File: config.mk
export PLATFORM = asap7
export DESIGN_NAME = dmem_arbiter_flat
export DESIGN_NICKNAME = d
export VERILOG_FILES = /design/src/rtl/dmem_arbiter_if.sv /design/src/rtl/dmem_arbiter.sv /design/src/flat_wrapper.sv
export SDC_FILE = /design/constraint.sdc
export NUM_CORES = 1
export LEC_CHECK = 0
export ABC_AREA = 1
export BUFFER_PORTS_ARGS = -buffer_cell BUFx2_ASAP7_75t_R
export CORE_UTILIZATION = 41
export CORNER = WC
export DETAILED_ROUTE_END_ITERATION = 8
export PLACE_DENSITY_LB_ADDON = 0.25
export SETUP_SLACK_MARGIN = 30.0
export SYNTH_ARGS = -nofsm -noshare
export SYNTH_HDL_FRONTEND = slang
export SYNTH_SLANG_ARGS = --single-unit
export TNS_END_PERCENT = 10
File: constraint.sdc
# times in ps, capacitances in fF
create_clock -name CLK -period 370 [get_ports CLK]
set_clock_uncertainty 15 [all_clocks]
set_input_delay 0 -clock CLK [delete_from_list [all_inputs] [get_ports CLK]]
set_output_delay 0 -clock CLK [all_outputs]
set_load 2 [all_outputs]
File: src/rtl/dmem_arbiter_if.sv
// Bus bundle between the core load/store path, the host port and the
// single-port DataRAM. The arbiter takes the slave view; the surrounding
// environment (core, host and RAM) takes the master view.
interface dmem_arbiter_if #(
  parameter int AW = 8,
  parameter int DW = 8
) ();
  // core side
  logic          core_req;
  logic          core_we;
  logic [AW-1:0] core_addr;
  logic [DW-1:0] core_wdata;
  logic          core_gnt;
  logic          core_stall;
  logic          core_rvalid;
  logic [DW-1:0] core_rdata;
  // host side
  logic          host_req;
  logic          host_we;
  logic [AW-1:0] host_addr;
  logic [DW-1:0] host_wdata;
  logic          host_lock;
  logic          host_gnt;
  logic          host_rvalid;
  logic [DW-1:0] host_rdata;
  logic          host_locked;
  // DataRAM side
  logic [AW-1:0] ram_addr;
  logic          ram_we;
  logic [DW-1:0] ram_wdata;
  logic [DW-1:0] ram_rdata;

  modport slave (
    input  core_req, core_we, core_addr, core_wdata,
    output core_gnt, core_stall, core_rvalid, core_rdata,
    input  host_req, host_we, host_addr, host_wdata, host_lock,
    output host_gnt, host_rvalid, host_rdata, host_locked,
    output ram_addr, ram_we, ram_wdata,
    input  ram_rdata
  );

  modport master (
    output core_req, core_we, core_addr, core_wdata,
    input  core_gnt, core_stall, core_rvalid, core_rdata,
    output host_req, host_we, host_addr, host_wdata, host_lock,
    input  host_gnt, host_rvalid, host_rdata, host_locked,
    input  ram_addr, ram_we, ram_wdata,
    output ram_rdata
  );
endinterface

File: src/rtl/dmem_arbiter.sv
// DataRAM arbiter: core has fixed priority, the host is force-granted after
// STARVE_MAX lost cycles, and the host can take exclusive ownership via
// host_lock. Grants are combinational; read data returns one cycle later.
module dmem_arbiter #(
  parameter int AW         = 8,
  parameter int DW         = 8,
  parameter int STARVE_MAX = 4
) (
  input logic           CLK,
  input logic           start,
  dmem_arbiter_if.slave bus
);

  localparam logic [0:0] NORMAL     = 1'b0;
  localparam logic [0:0] LOCKED     = 1'b1;
  localparam logic [7:0] STARVE_LIM = 8'(STARVE_MAX);

  logic [0:0]    state_r;
  logic [0:0]    stateNext_s;
  logic [7:0]    starveCnt_r;
  logic [7:0]    starveNext_s;
  logic          coreRdPend_r;
  logic          hostRdPend_r;
  logic [AW-1:0] addrHold_r;

  logic          coreGnt_s;
  logic          hostGnt_s;
  logic [AW-1:0] ramAddr_s;
  logic          ramWe_s;
  logic [DW-1:0] ramWdata_s;

  // Pick at most one requester from the current requests and registered state.
  always_comb begin
    coreGnt_s = 1'b0;
    hostGnt_s = 1'b0;
    if (start) begin
      coreGnt_s = 1'b0;
      hostGnt_s = 1'b0;
    end else if (state_r == LOCKED) begin
      hostGnt_s = bus.host_req;
    end else if (bus.host_req && (starveCnt_r == STARVE_LIM)) begin
      hostGnt_s = 1'b1;
    end else begin
      coreGnt_s = bus.core_req;
      hostGnt_s = bus.host_req & ~bus.core_req;
    end
  end

  // Next lock state and host starvation count (saturating at the limit).
  always_comb begin
    stateNext_s  = NORMAL;
    starveNext_s = 8'd0;
    if (start) begin
      stateNext_s  = NORMAL;
      starveNext_s = 8'd0;
    end else begin
      stateNext_s = bus.host_lock ? LOCKED : NORMAL;
      if ((state_r == LOCKED) || !bus.host_req || hostGnt_s) begin
        starveNext_s = 8'd0;
      end else if (starveCnt_r < STARVE_LIM) begin
        starveNext_s = starveCnt_r + 8'd1;
      end else begin
        starveNext_s = starveCnt_r;
      end
    end
  end

  // Steer the granted requester onto the RAM; the address parks when idle.
  always_comb begin
    ramAddr_s  = {AW{1'b0}};
    ramWe_s    = 1'b0;
    ramWdata_s = {DW{1'b0}};
    if (start) begin
      ramAddr_s = {AW{1'b0}};
    end else if (coreGnt_s) begin
      ramAddr_s  = bus.core_addr;
      ramWe_s    = bus.core_we;
      ramWdata_s = bus.core_wdata;
    end else if (hostGnt_s) begin
      ramAddr_s  = bus.host_addr;
      ramWe_s    = bus.host_we;
      ramWdata_s = bus.host_wdata;
    end else begin
      ramAddr_s = addrHold_r;
    end
  end

  // Register lock state, starvation count, parked address and read-return flags.
  always_ff @(posedge CLK) begin
    if (start) begin
      state_r      <= NORMAL;
      starveCnt_r  <= 8'd0;
      addrHold_r   <= {AW{1'b0}};
      coreRdPend_r <= 1'b0;
      hostRdPend_r <= 1'b0;
    end else begin
      state_r      <= stateNext_s;
      starveCnt_r  <= starveNext_s;
      addrHold_r   <= ramAddr_s;
      coreRdPend_r <= coreGnt_s & ~bus.core_we;
      hostRdPend_r <= hostGnt_s & ~bus.host_we;
    end
  end

  // A read in flight when start rises is dropped rather than delivered.
  assign bus.core_gnt    = coreGnt_s;
  assign bus.host_gnt    = hostGnt_s;
  assign bus.core_stall  = bus.core_req & ~coreGnt_s & ~start;
  assign bus.core_rvalid = coreRdPend_r & ~start;
  assign bus.host_rvalid = hostRdPend_r & ~start;
  assign bus.core_rdata  = bus.core_rvalid ? bus.ram_rdata : {DW{1'b0}};
  assign bus.host_rdata  = bus.host_rvalid ? bus.ram_rdata : {DW{1'b0}};
  assign bus.host_locked = (state_r == LOCKED) & ~start;
  assign bus.ram_addr    = ramAddr_s;
  assign bus.ram_we      = ramWe_s;
  assign bus.ram_wdata   = ramWdata_s;

endmodule

File: src/flat_wrapper.sv
// flat-port wrapper written by rule: the top's interface ports become plain ports
module dmem_arbiter_flat 
#(
  parameter int AW         = 8,
  parameter int DW         = 8,
  parameter int STARVE_MAX = 4
)
  (CLK, start, bus_core_req, bus_core_we, bus_core_addr, bus_core_wdata, bus_core_gnt, bus_core_stall, bus_core_rvalid, bus_core_rdata, bus_host_req, bus_host_we, bus_host_addr, bus_host_wdata, bus_host_lock, bus_host_gnt, bus_host_rvalid, bus_host_rdata, bus_host_locked, bus_ram_addr, bus_ram_we, bus_ram_wdata, bus_ram_rdata);
  dmem_arbiter_if #(.AW(AW), .DW(DW)) bus_i ();
  input logic CLK;
  input logic start;
  input wire logic [$bits(bus_i.core_req)-1:0] bus_core_req;
  input wire logic [$bits(bus_i.core_we)-1:0] bus_core_we;
  input wire logic [$bits(bus_i.core_addr)-1:0] bus_core_addr;
  input wire logic [$bits(bus_i.core_wdata)-1:0] bus_core_wdata;
  output wire logic [$bits(bus_i.core_gnt)-1:0] bus_core_gnt;
  output wire logic [$bits(bus_i.core_stall)-1:0] bus_core_stall;
  output wire logic [$bits(bus_i.core_rvalid)-1:0] bus_core_rvalid;
  output wire logic [$bits(bus_i.core_rdata)-1:0] bus_core_rdata;
  input wire logic [$bits(bus_i.host_req)-1:0] bus_host_req;
  input wire logic [$bits(bus_i.host_we)-1:0] bus_host_we;
  input wire logic [$bits(bus_i.host_addr)-1:0] bus_host_addr;
  input wire logic [$bits(bus_i.host_wdata)-1:0] bus_host_wdata;
  input wire logic [$bits(bus_i.host_lock)-1:0] bus_host_lock;
  output wire logic [$bits(bus_i.host_gnt)-1:0] bus_host_gnt;
  output wire logic [$bits(bus_i.host_rvalid)-1:0] bus_host_rvalid;
  output wire logic [$bits(bus_i.host_rdata)-1:0] bus_host_rdata;
  output wire logic [$bits(bus_i.host_locked)-1:0] bus_host_locked;
  output wire logic [$bits(bus_i.ram_addr)-1:0] bus_ram_addr;
  output wire logic [$bits(bus_i.ram_we)-1:0] bus_ram_we;
  output wire logic [$bits(bus_i.ram_wdata)-1:0] bus_ram_wdata;
  input wire logic [$bits(bus_i.ram_rdata)-1:0] bus_ram_rdata;
  assign bus_i.core_req = bus_core_req;
  assign bus_i.core_we = bus_core_we;
  assign bus_i.core_addr = bus_core_addr;
  assign bus_i.core_wdata = bus_core_wdata;
  assign bus_core_gnt = bus_i.core_gnt;
  assign bus_core_stall = bus_i.core_stall;
  assign bus_core_rvalid = bus_i.core_rvalid;
  assign bus_core_rdata = bus_i.core_rdata;
  assign bus_i.host_req = bus_host_req;
  assign bus_i.host_we = bus_host_we;
  assign bus_i.host_addr = bus_host_addr;
  assign bus_i.host_wdata = bus_host_wdata;
  assign bus_i.host_lock = bus_host_lock;
  assign bus_host_gnt = bus_i.host_gnt;
  assign bus_host_rvalid = bus_i.host_rvalid;
  assign bus_host_rdata = bus_i.host_rdata;
  assign bus_host_locked = bus_i.host_locked;
  assign bus_ram_addr = bus_i.ram_addr;
  assign bus_ram_we = bus_i.ram_we;
  assign bus_ram_wdata = bus_i.ram_wdata;
  assign bus_i.ram_rdata = bus_ram_rdata;
  dmem_arbiter #(.AW(AW), .DW(DW), .STARVE_MAX(STARVE_MAX)) u_core (.CLK(CLK), .start(start), .bus(bus_i));
endmodule
## Word level (Yosys, flattened, before mapping)

Cells that the tools add are included.

| word-level totals | value |
|---|---|
| register bits | 19 |
| input port bits | 47 |
| word-level logic and storage cells | 44 |

| cells by class | value |
|---|---|
| $add $sub $neg | 1 |
| order comparisons | 1 |
| equality and inequality tests | 1 |
| multiplexer cells | 18 |
| bitwise operators | 13 |
| reduce and logical (&&, ||, !) cells | 5 |

Operators by type and width:

| cell | count |
|---|---|
| 8-bit two-way mux | 8 |
| 1-bit two-way mux | 10 |
| 8-bit by 1-bit adder with 8-bit output, second input constant | 1 |
| 1-bit bitwise AND | 8 |
| 8-bit by 3-bit == test with 1-bit output, second input constant | 1 |
| 8-bit by 3-bit < comparator with 1-bit output, second input constant | 1 |
| 1-bit NOT | 5 |
| 1-bit logical OR | 2 |
| 2-bit OR reduction | 1 |
| 1-bit logical AND | 1 |
| 1-bit zero test | 1 |

## Longest topological paths before layout

Gate-level depths: netlist of run 1.

| depth | value |
|---|---|
| depth in word-level cells | 8 |
| mapped depth | 8 |
| mapped depth without buffers | 7 |

## Worst setup path after synthesis of run 1

Ideal clock, no wire load.

| timing path | value |
|---|---|
| path kind | flip-flop to flip-flop |
| start point | register u_core.starveCnt_r[0] |
| end point | register u_core.coreRdPend_r |
| library setup time | 28.2 ps |
| arrival time | 318.3 ps |
| data required time | 326.8 ps |
| setup slack | 8.6 ps |
| cell stages (with the launch flop) | 8 |
| period minus slack after synthesis | 361.4 ps |
| cells stage by stage | DFFHQNx1 AND2x2 NAND2x2 NOR2x1 AOI21x1 BUFx6f BUFx3 AND2x2 |

| on the way | value |
|---|---|
| cells in the longest elaborated chain, start to end | 6 |

RTL lines:

| item | RTL line | source |
|---|---|---|
| from (decl) | dmem_arbiter.sv:20 | `logic [7:0] starveCnt_r;` |
| from (signal assigned) | dmem_arbiter.sv:98 | `starveCnt_r <= starveNext_s;` |
| 8-bit by 3-bit == test with 1-bit output | dmem_arbiter.sv:41 | `end else if (bus.host_req && (starveCnt_r == STARVE_LIM)) begin` |
| 1-bit logical AND | dmem_arbiter.sv:41 |  |
| 1-bit two-way mux | dmem_arbiter.sv:41 |  |
| 1-bit two-way mux | dmem_arbiter.sv:39 | `end else if (state_r == LOCKED) begin` |
| 1-bit two-way mux | dmem_arbiter.sv:36 | `if (start) begin` |
| via bus_core_gnt | flat_wrapper.sv:16 | `output wire logic [$bits(bus_i.core_gnt)-1:0] bus_core_gnt;` |
| 1-bit bitwise AND | dmem_arbiter.sv:100 | `coreRdPend_r <= coreGnt_s & ~bus.core_we;` |
| to (signal assigned) | dmem_arbiter.sv:100 |  |
| to (decl) | dmem_arbiter.sv:22 | `logic coreRdPend_r;` |

The timed path passes the listed nets, and every way through them passes these cells.
A chain may end at the register's enable or synchronous reset.

## Final worst setup path of run 1

| timing path | value |
|---|---|
| start point | register u_core.starveCnt_r[3] |
| end point | output port bus_ram_addr[2] |

| on the way | value |
|---|---|
| cells in the longest elaborated chain, start to end | 8 |
| elaborated cells on any way between the ends | 11 |
| those cells by class | 1 x eq/ne; 9 x mux; 1 x reduce/logical |

RTL lines:

| item | RTL line | source |
|---|---|---|
| 8-bit by 3-bit == test with 1-bit output (*) | dmem_arbiter.sv:41 |  |
| 1-bit logical AND (*) | dmem_arbiter.sv:41 |  |
| 1-bit two-way mux | dmem_arbiter.sv:41 |  |
| 1-bit two-way mux | dmem_arbiter.sv:39 |  |
| 1-bit two-way mux | dmem_arbiter.sv:36 |  |
| 8-bit two-way mux | dmem_arbiter.sv:79 | `end else if (hostGnt_s) begin` |
| 8-bit two-way mux (*) | dmem_arbiter.sv:75 | `end else if (coreGnt_s) begin` |
| 8-bit two-way mux (*) | dmem_arbiter.sv:73 | `if (start) begin` |
| to (decl) | flat_wrapper.sv:29 | `output wire logic [$bits(bus_i.ram_addr)-1:0] bus_ram_addr;` |

Every way passes the cells marked *; elsewhere a longest branch is shown, timed or not.

==> results of run 1 <==
[worst max path at each step]
stage | depth (start not counted) | startpoint | end
after detailed placement | 8 | u_core.starveCnt_r[4] | bus_ram_addr[7]
after global routing | 9 | u_core.starveCnt_r[3] | bus_ram_addr[5]
after floorplan | 7 | u_core.starveCnt_r[3] | u_core.starveCnt_r[5]
after CTS | 9 | u_core.starveCnt_r[3] | bus_ram_addr[3]
after global placement | 9 | u_core.starveCnt_r[2] | bus_ram_addr[2]
final | 9 | u_core.starveCnt_r[3] | bus_ram_addr[2]
[flip-flops by register name, indices dropped and copies added, names as in the netlist]
signal	cells
u_core.starveCnt_r	8
u_core.addrHold_r	8
u_core.state_r	1
u_core.coreRdPend_r	1
u_core.hostRdPend_r	1
[worst max-delay path: stages (launching register included)]
cell	delay [ps]
DFFHQNx1_ASAP7_75t_R	100
INVx1_ASAP7_75t_R	24
NOR2x1_ASAP7_75t_R	25
NAND2x2_ASAP7_75t_R	25
NOR2x1_ASAP7_75t_R	21
AOI21x1_ASAP7_75t_R	36
BUFx6f_ASAP7_75t_R	43
AOI21x1_ASAP7_75t_R	23
AOI21x1_ASAP7_75t_R	21
BUFx3_ASAP7_75t_R	32
[cell type report]
type / instances / share of cell area
Clock buffer: 4 / 0.0129
Inverter: 7 / 0.0129
Multi-Input combinational cell: 110 / 0.368
Sequential cell: 19 / 0.170
Tap cell: 48 / 0.0429
Timing Repair Buffer: 161 / 0.393
[cells in the final DEF, fill, tap and decap left out, drive strengths merged]
master and count:
AO22 9, NOR2 20, AND2 22, AOI21 28
DFFHQN 19, AO21 7, INV 7, BUF 165
NAND2 9, AND3 3, OAI21 10, OR3 1
XOR2 1
[per-layer routing]
metal  vias to the layer above  share of wire
M4                          54           0.11
M7                           -              0
M5                           0          0.091
M2                         940           0.31
M6                           0              0
M3                         144           0.49
M1                         797              -
[power breakdown]
| group | leakage (nW) | switching (mW) | internal (mW) | total, mW |
|---|---|---|---|---|
| clock | 7.07 | 0.0154 | 0.0154 | 0.0308 |
| combinational | 420 | 0.0213 | 0.0261 | 0.0479 |
| sequential | 50.1 | 0.000703 | 0.0499 | 0.0506 |
[through the flow]
| step | std cells | cell area [sq um] | TNS, ps | utilization | hold slack, ps |
|---|---|---|---|---|---|
| final | 349 | 32.7 | -1194 | 0.759 | 2.20 |
| after global routing | 349 | 32.7 | -1766 | 0.759 | 3.19 |
| after CTS | 347 | 32.1 | -1182 | 0.746 | 0.434 |
| after detailed placement | 281 | 26.3 | 0 | 0.610 | 23.0 |
| after global placement | 281 | 26.3 | 0 | 0.610 | 23.2 |
| after floorplan | 142 | 18.4 | 0 | - | -4.78 |
[repair_timing]
item	in CTS	in global routing
endpoints found under the setup margin	29	38
endpoints found under the hold margin	19	0
gates resized for setup	33	11
cloned	1	0
hold buffers	50	0
setup buffers	11	2
pin swaps	5	9
[kinds of logic (layout without fill, tap and decap cells)]
family / Yosys count / after routing / synth area share
AOI/OAI and AO/OA: 54 / 54 / 0.348
xor gates and xnor gates: 1 / 1 / 0.00878
buffers and inverters: 13 / 172 / 0.0607
DFF: 19 / 19 / 0.303
and+or+nand+nor: 55 / 55 / 0.279
==> implementation parameters, run 1 <==
Parameter                              Value

Synthesis
  Sequential share of the synthesized area    0.303
  Post-Synthesis Net Count    189
  Cell type contributing the most total cell area after synthesis    DFFHQNx1_ASAP7_75t_R
  Synth top area share    0.303
  Post-synthesis instance area    18.3 sq um
  List of most frequent post-synthesis cells    28 x AOI21x1_ASAP7_75t_R, 21 x AND2x2_ASAP7_75t_R, 19 x DFFHQNx1_ASAP7_75t_R, 18 x NOR2x1_ASAP7_75t_R, 10 x OAI21x1_ASAP7_75t_R
  Instance count of the mapped netlist    142
  Share of flip-flops with an asynchronous set or reset    0
  Number of distinct library cells after synthesis    21
  Synthesized flop and latch total    19
  Top cells by area in the synthesized netlist    DFFHQNx1_ASAP7_75t_R 30%, AOI21x1_ASAP7_75t_R 18%, AND2x2_ASAP7_75t_R 10%, NOR2x1_ASAP7_75t_R 8.6%, AO22x2_ASAP7_75t_R 7.2%
  Main synth FF type    DFFHQNx1_ASAP7_75t_R
  Total of warnings raised by yosys    1
  Most common cell in the netlist    AOI21x1_ASAP7_75t_R
  Synth Area per Inst    0.129 sq um

Cells and area
  Area of the multi-input gates    12.0 sq um
  Sequential cell area    5.54 sq um
  Fill count    186
  Total number of nets in the final design    349
  Diode count    0
  Fraction of layout cells with a size suffix above 1    0.701
  Area added between synthesis and finish    78.8%

Global routing
  M3 GRT Util    0.186
  M4 layer usage reported by global route    0.0367
  Global routing usage on M2    0.163
  Largest net degree at the start of global routing    13
  GRT Residual Overflow    0
  Number of global-route vias before repair    1,924
  First-pass GRT wire length    864 microns
  Layer with the highest usage    M3
  Total GRT Usage    0.0893

Flow run
  Count of max-cap constraint violations    0

Routing
  Remaining number of nets flagged by the antenna check after routing    0
  Average wire per standard cell    1.55 microns
  Detailed-routing iteration count for the pre-antenna-repair pass    4
  Routed wire length on M3    262 microns
  Total routed wire length on the M2 layer    167 microns
  Via count of the routed design    1,935
  Initial DRC Count    17
  DRC violation count after routing    0
  Final wirelength    540 microns
  Routed length on M4    60 microns
  Via/cell ratio    5.54

Worst setup path
  Source of the worst register-to-register timing path    u_core.starveCnt_r[3]
  Worst path required time    355 ps
  Reg2Reg Capture Point    u_core.addrHold_r[0]
  Worst reg2reg path depth    10
  Setup slack, reg-to-reg    -35 ps
  Data arrival time of the worst path    422 ps
  Crit end category    output port
  Worst Path Max Fanout    6
  Setup crit start kind    register
  Critical setup path kind    reg -> out

Clock tree
  CTS tree    built
  Clock root cell    BUFx2_ASAP7_75t_R
  Clock buffer count from CTS    3
  H-Tree Depth    1
  CTS Buffer Depth    2
  Clock latency on the worst-skew pair    68 ps
  Clock-pin slew on the worst setup and hold paths    54 ps
  CTS Sinks    19

Run status
  Failing checks    negative setup slack
  Run status    complete, but fails checks

Hold path
  End point of the most critical hold path    u_core.addrHold_r[7]
  Count of cells along the worst hold path    5
  Tightest Hold Check Type    in -> reg
  Launch instance of the worst min-delay path    bus_core_addr[7]

Floorplanning
  Boundary pin count    86
  Width of the die    8.68 microns
  Initial core utilization    0.424
  Area of the die    75.3 sq um
  Core outline area    43.0 sq um
  Standard-cell rows    24
  Die outline height    8.68 microns

Placement
  Detail Placement HPWL    367 microns
  Final weighted congestion in routability-driven placement    0.575
  # port buffers    85
  Worst-case setup slack after placement    11.2 ps

Timing
  Final worst slack    -67.0 ps
  Worst slew margin    0.701
  Final hold vios    0
  Setup violation total in the final timing report    27
  Max-slew violations    0
  RSZ-0062 raised after global routing    yes
  Portion of the clock cycle consumed by the worst path in the final layout    1.18
  Actual transition at the worst max-transition pin    95.7 ps
  Final worst path period need    437 ps
  Max Fclk    2290 MHz

Power
  Leakage component of the power    477 nW
  Power per cell area    3960 nW/um^2
  Total power    0.129 mW
  Largest voltage drop on the vdd net    1090 uV
Note: power is estimated with default switching activity, not from simulation.
==> run 2: changes to the inputs <==
--- a/config.mk
+++ b/config.mk
@@ -7,6 +7,7 @@
 export LEC_CHECK = 0
 export ABC_AREA = 1
 export BUFFER_PORTS_ARGS = -buffer_cell BUFx2_ASAP7_75t_R
+export CORE_ASPECT_RATIO = 1.1
 export CORE_UTILIZATION = 41
 export CORNER = WC
 export DETAILED_ROUTE_END_ITERATION = 8
==> implementation parameters, run 2 (synthesis gave the netlist of run 1 again) <==
Parameter                              Value

Run status
  Run status    complete, but fails checks
  Failing checks    negative setup slack

Worst setup path
  Data arrival time of the worst path    433 ps (+11 ps)
  Setup crit start kind    register
  Critical Path Most Common Cell    AOI21x1_ASAP7_75t_R
  Instance count on the critical path    8 (-1)
  Critical setup path kind    reg -> out
  Critical path cell sequence    AND2x2, NAND2x1, NOR2x1, AOI21x1, BUFx6f, AOI21x1, AOI21x1, BUFx3
  Slowest-stage cell, CP    DFFHQNx1_ASAP7_75t_R
  Crit end category    output port
  Largest delay share family, worst path    flip-flops
  Slowest cell delay on critical path    107 ps (+7 ps)
  Worst Path Max Fanout    6 (unchanged)
  Worst path required time    355 ps (about the same)
  Count of buffering cells on the critical path with inverters included    2 (-1)
  Worst reg2reg path depth    9 (-1)

Floorplanning
  Boundary pin count    86 (unchanged)
  Width of the die    8.36 microns (-3.6%)
  Initial core utilization    0.428 (+0.00391)
  Area of the die    75.3 sq um (about the same)
  Standard-cell rows    25 (+4.2%)
  Core outline area    42.6 sq um (-0.91%)
  Die outline height    9 microns (+3.7%)

Routing
  DRC violation count after routing    0 (unchanged)
  Initial DRC Count    36 (+19)
  Remaining number of nets flagged by the antenna check after routing    0 (unchanged)
  Final wirelength    565 microns (+4.6%)
  Via/cell ratio    5.45 (-1.7%)
  Detailed-routing iteration count for the pre-antenna-repair pass    4 (unchanged)
  Via count of the routed design    1,930 (-0.26%)
  Average wire per standard cell    1.60 microns (+3.2%)

Placement
  Detail Placement HPWL    367 microns (unchanged)
  Worst-case setup slack after placement    10.8 ps (-0.411 ps)
  Final weighted congestion in routability-driven placement    0.538 (-6.4%)
  # port buffers    85 (unchanged)

Timing
  Final worst path period need    448 ps (+11.2 ps)
  Worst slew margin    0.705 (+0.00389)
  RSZ-0062 raised after global routing    yes
  Final hold vios    0 (unchanged)
  Max Fclk    2230 MHz (-2.5%)
  Max-slew violations    0 (unchanged)
  Portion of the clock cycle consumed by the worst path in the final layout    1.21 (+0.0303)
  Setup violation total in the final timing report    27 (unchanged)
  Final worst slack    -78.2 ps (-11.2 ps)
  Total negative slack    -1520 ps (-326 ps)
  Actual transition at the worst max-transition pin    94.5 ps (-1.24 ps)

Power
  Switching Share    0.269 (-0.0200)
  Total power    0.142 mW (+10%)
  Comb power frac    0.336 (-0.034)
  Proportion of power drawn by the clock network    0.309 (+0.071)
  Leakage component of the power    482 nW (+1.0%)
  Power per cell area    4310 nW/um^2 (+9.0%)
  Switching power total    0.0384 mW (+2.6%)
  Power Internal    0.104 mW (+13%)
  Flop pwr share    0.356 (-0.035)
  Largest voltage drop on the vdd net    1950 uV (+78%)

Global routing
  Number of global-route vias before repair    2,030 (+5.5%)
  First-pass GRT wire length    886 microns (+2.5%)
  Largest net degree at the start of global routing    13 (unchanged)
  Total GRT Usage    0.0944 (+0.00504)
  GRT Residual Overflow    0 (unchanged)

Cells and area
  Diode count    0 (unchanged)
  Sequential cell area    5.54 sq um (unchanged)
  Most used cells in the layout excluding fill and tap cells    138 x BUFx2_ASAP7_75t_R, 28 x AOI21x1_ASAP7_75t_R, 21 x AND2x2_ASAP7_75t_R
  Fill count    172 (-7.5%)
  Largest registers in the final layout    u_core.addrHold_r: 8 flops, u_core.starveCnt_r: 8 flops
  Most common library cell in the layout ignoring fill and taps    BUFx2_ASAP7_75t_R
  Total number of nets in the final design    352 (+0.86%)
  Area added between synthesis and finish    80.7%
  Fraction of layout cells with a size suffix above 1    0.701 (about the same)
  Area of the multi-input gates    12.0 sq um (-0.48%)

Flow run
  Count of max-cap constraint violations    0 (unchanged)

Clock tree
  CTS Sinks    19 (unchanged)
  Clock root cell    BUFx2_ASAP7_75t_R
  CTS tree    built
  CTS Buffer Depth    2 (unchanged)
  Clock-pin slew on the worst setup and hold paths    57 ps (+3 ps)
  H-Tree Depth    1 (unchanged)
  Clock buffer count from CTS    3 (unchanged)
  Clock latency on the worst-skew pair    71 ps (+3 ps)

Hold path
  Tightest Hold Check Type    in -> reg
  Count of cells along the worst hold path    5 (unchanged)
==> run 2: routing by layer <==
layer	vias to the layer above	wire length, microns	global-route usage	part of all wire
M1	803	-	-	-
M2	939	166	0.164	0.29
M3	137	293	0.213	0.52
M4	51	61	0.0382	0.11
M5	0	43	0.0413	0.076
M6	0	0	0	0
M7	-	0	0	0
==> run 2: layout make-up <==
class / instances / share of cell area
multi-input cells: 110 / 0.363
repair buffers: 164 / 0.393
flip-flops and latches: 19 / 0.168
clock buffers: 4 / 0.0199
inverters: 7 / 0.0128
well taps: 50 / 0.0442
==> run 2: power groups by stage <==
stage | sequential [mW] | combinational (mW) | clock, mW
2_1_floorplan | 0.0526 | 0.0206 | 0
3_3_place_gp | 0.0526 | 0.0345 | 0
3_5_place_dp | 0.0527 | 0.0346 | 0
4_1_cts | 0.0506 | 0.0456 | 0.0440
5_1_grt | 0.0508 | 0.0496 | 0.0451
6_report | 0.0507 | 0.0478 | 0.0439
==> run 2: timing repair <==
action                                  4_1_cts  5_1_grt
setup buffers                                 9        4
pin swaps                                     8       11
gates resized for setup                      26        8
endpoints found under the setup margin       29       38
hold endpoints to repair                     19        0
cloned                                        1        0
hold buffers                                 53        0
==> run 2: worst reg2reg max path, stage delays in order (launching register included) <==
cell and delay [ps]:
DFFHQNx1_ASAP7_75t_R 107, AND2x2_ASAP7_75t_R 44, NAND2x1_ASAP7_75t_R 26, NOR2x1_ASAP7_75t_R 27, AOI21x1_ASAP7_75t_R 38, BUFx6f_ASAP7_75t_R 44, AOI21x1_ASAP7_75t_R 21, BUFx3_ASAP7_75t_R 30
BUFx3_ASAP7_75t_R 25, AOI21x1_ASAP7_75t_R 16
==> run 2: worst paths after layout <==
kind	from	to	slack (ps)
setup / recovery	u_core.starveCnt_r[5]	bus_ram_addr[2]	-78
hold / removal	bus_host_req	u_core.starveCnt_r[1]	8
setup reg to reg	u_core.starveCnt_r[5]	u_core.addrHold_r[1]	-45
hold reg to reg	u_core.starveCnt_r[5]	u_core.starveCnt_r[5]	78
==> run 2: through the flow <==
step	cell area, sq um	util	hold WS, ps	std cells
CTS	32.4	0.759	1.87	350
global route	33.0	0.774	7.99	354
finish	33.0	0.774	7.53	354
floorplan	18.4	-	-4.78	142
global placement	26.4	0.620	22.2	283
detailed placement	26.4	0.620	22.6	283
==> run 3: changes to the inputs <==
==> constraint.sdc (replaced) <==
# times in ps, capacitances in fF
create_clock -name CLK -period 370 [get_ports CLK]
set_clock_uncertainty 15 [all_clocks]
set_input_delay 0 -clock CLK [delete_from_list [all_inputs] [get_ports CLK]]
set_output_delay 0 -clock CLK [all_outputs]
set_load 1 [all_outputs]
==> implementation parameters, run 3 (synthesis gave the netlist of run 1 again) <==
Parameter                              Value

Cells and area
  Total number of nets in the final design    340 (-3.4%)
  Area added between synthesis and finish    71.6%
  Final cell count without fillers    342 (-3.4%)
  Most common library cell in the layout ignoring fill and taps    BUFx2_ASAP7_75t_R
  Most used cells in the layout excluding fill and tap cells    125 x BUFx2_ASAP7_75t_R, 28 x AOI21x1_ASAP7_75t_R, 25 x BUFx3_ASAP7_75t_R
  Fraction of layout cells with a size suffix above 1    0.678 (-0.0226)
  Largest registers in the final layout    u_core.addrHold_r: 8 flops, u_core.starveCnt_r: 8 flops
  Diode count    0 (unchanged)
  Core Util, Final    0.735 (-0.0390)

Placement
  Final weighted congestion in routability-driven placement    0.539 (about the same)
  Worst-case setup slack after placement    9.80 ps (-1.04 ps)
  Detail Placement HPWL    371 microns (+1.1%)
  # placed instances    281 (-0.71%)
  # port buffers    85 (unchanged)

Worst setup path
  Crit end category    output port
  Data arrival time of the worst path    420 ps (-13 ps)
  Setup crit start kind    register
  Slowest cell delay on critical path    104 ps (-4 ps)
  Worst Path Max Fanout    6 (unchanged)
  Critical Path Most Common Cell    AOI21x1_ASAP7_75t_R
  Critical path cell sequence    INVx2, NAND2x1, NOR2x1, NAND2x2, AOI21x1, BUFx6f, AOI21x1, AOI21x1, BUFx3
  Slowest-stage cell, CP    DFFHQNx1_ASAP7_75t_R
  Count of buffering cells on the critical path with inverters included    3 (+1)
  Largest delay share family, worst path    flip-flops
  Critical setup path kind    reg -> out
  Worst path required time    355 ps (about the same)

Timing
  Final worst path period need    435 ps (-13.2 ps)
  Final hold vios    0 (unchanged)
  Setup violation total in the final timing report    26 (-3.7%)
  Max-slew violations    0 (unchanged)
  Max Fclk    2300 MHz (+3.0%)
  RSZ-0062 raised after global routing    yes
  Worst slew margin    0.695 (-0.00989)
  Hold Worst Slack    0.860 ps (-6.67 ps)
  Actual transition at the worst max-transition pin    97.6 ps (+3.16 ps)
  Portion of the clock cycle consumed by the worst path in the final layout    1.18 (-0.0356)
  Final worst slack    -65.1 ps (+13.2 ps)

Routing
  Final wirelength    541 microns (-4.2%)
  Remaining number of nets flagged by the antenna check after routing    0 (unchanged)
  DRC violation count after routing    0 (unchanged)
  Initial DRC Count    12 (-67%)
  Via/cell ratio    5.59 (+2.5%)
  Via count of the routed design    1,911 (-0.98%)
  Average wire per standard cell    1.58 microns (-0.89%)
  Detailed-routing iteration count for the pre-antenna-repair pass    2 (-2)

Clock tree
  Clock latency on the worst-skew pair    69 ps (about the same)
  H-Tree Depth    1 (unchanged)
  CTS Buffer Depth    2 (unchanged)
  Clock root cell    BUFx2_ASAP7_75t_R
  CTS tree    built
  CTS Sinks    19 (unchanged)
  Clock buffer count from CTS    3 (unchanged)
  Clock-pin slew on the worst setup and hold paths    54 ps (-3 ps)

Global routing
  GRT Residual Overflow    0 (unchanged)
  Number of global-route vias before repair    1,953 (-3.8%)
  First-pass GRT wire length    843 microns (-4.9%)
  Largest net degree at the start of global routing    14 (+1)
  Total GRT Usage    0.0891 (-0.00524)

Floorplanning
  Standard-cell rows    25 (unchanged)
  Initial core utilization    0.428 (unchanged)
  Area of the die    75.3 sq um (unchanged)
  Core outline area    42.6 sq um (unchanged)
  Die outline height    9 microns (unchanged)
  Boundary pin count    86 (unchanged)
  Width of the die    8.36 microns (unchanged)

Flow run
  Count of max-cap constraint violations    0 (unchanged)

Run status
  Failing checks    negative setup slack
  Run status    complete, but fails checks

Power
  Power per cell area    3760 nW/um^2 (-13%)
  Total power    0.118 mW (-17%)
  Largest voltage drop on the vdd net    1110 uV (-43%)
  Leakage component of the power    450 nW (-6.6%)

Hold path
  Tightest Hold Check Type    in -> reg
-- run 3: path summary, 6_finish.rpt --
check | from | end | slack (ps) | depth (start not counted)
min | bus_core_addr[7] | u_core.addrHold_r[7] | 0.9 | 5
min reg2reg | u_core.starveCnt_r[4] | u_core.starveCnt_r[4] | 67 | 1
max | u_core.starveCnt_r[2] | bus_ram_addr[0] | -65 | 9
max reg2reg | u_core.starveCnt_r[2] | u_core.addrHold_r[6] | -35 | 10
-- run 3: metal layers --
metal  part of all wire  track usage  vias to the layer above  routed length (microns)
M6                    0            0                        0                        0
M7                    0            0                        -                        0
M2                 0.32        0.163                      963                      175
M4                 0.10       0.0376                       47                       56
M5                0.067       0.0348                        0                       36
M1                    -            -                      779                        -
M3                 0.50        0.196                      122                      273
-- run 3: cell type report --
class	count	area, sq um
clock buffer	4	0.292
fill	214	11.3
inverter	7	0.423
multi-input combinational	110	11.8
sequential	19	5.54
tap	50	1.46
timing repair buffer	152	11.9
-- run 3: worst reg2reg max path, stage delays in order (launching register included) --
cell and delay (ps):
DFFHQNx1_ASAP7_75t_R 104, INVx2_ASAP7_75t_R 22, NAND2x1_ASAP7_75t_R 17, NOR2x1_ASAP7_75t_R 25, NAND2x2_ASAP7_75t_R 19, AOI21x1_ASAP7_75t_R 45, BUFx6f_ASAP7_75t_R 46, AOI21x1_ASAP7_75t_R 22
BUFx3_ASAP7_75t_R 31, BUFx3_ASAP7_75t_R 26, AOI21x1_ASAP7_75t_R 16
-- run 3: repair_timing --
item | 4_1_cts | 5_1_grt
hold endpoints to repair | 19 | 0
cloned | 1 | 0
pin swaps | 17 | 19
setup buffers | 9 | 3
hold buffers | 44 | 0
endpoints found under the setup margin | 36 | 37
gates resized for setup | 27 | 5
-- run 3: stage by stage --
step,TNS [ps],cell area (sq um)
6_report,-1147,31.3
5_1_grt,-1525,31.3
4_1_cts,-1142,31.0
3_5_place_dp,0,26.2
3_3_place_gp,0,26.2
2_1_floorplan,0,18.4
-- run 3: power breakdown --
group	switching, mW	internal (mW)
combinational	0.0190	0.0244
sequential	0.000699	0.0499
clock	0.0149	0.00858
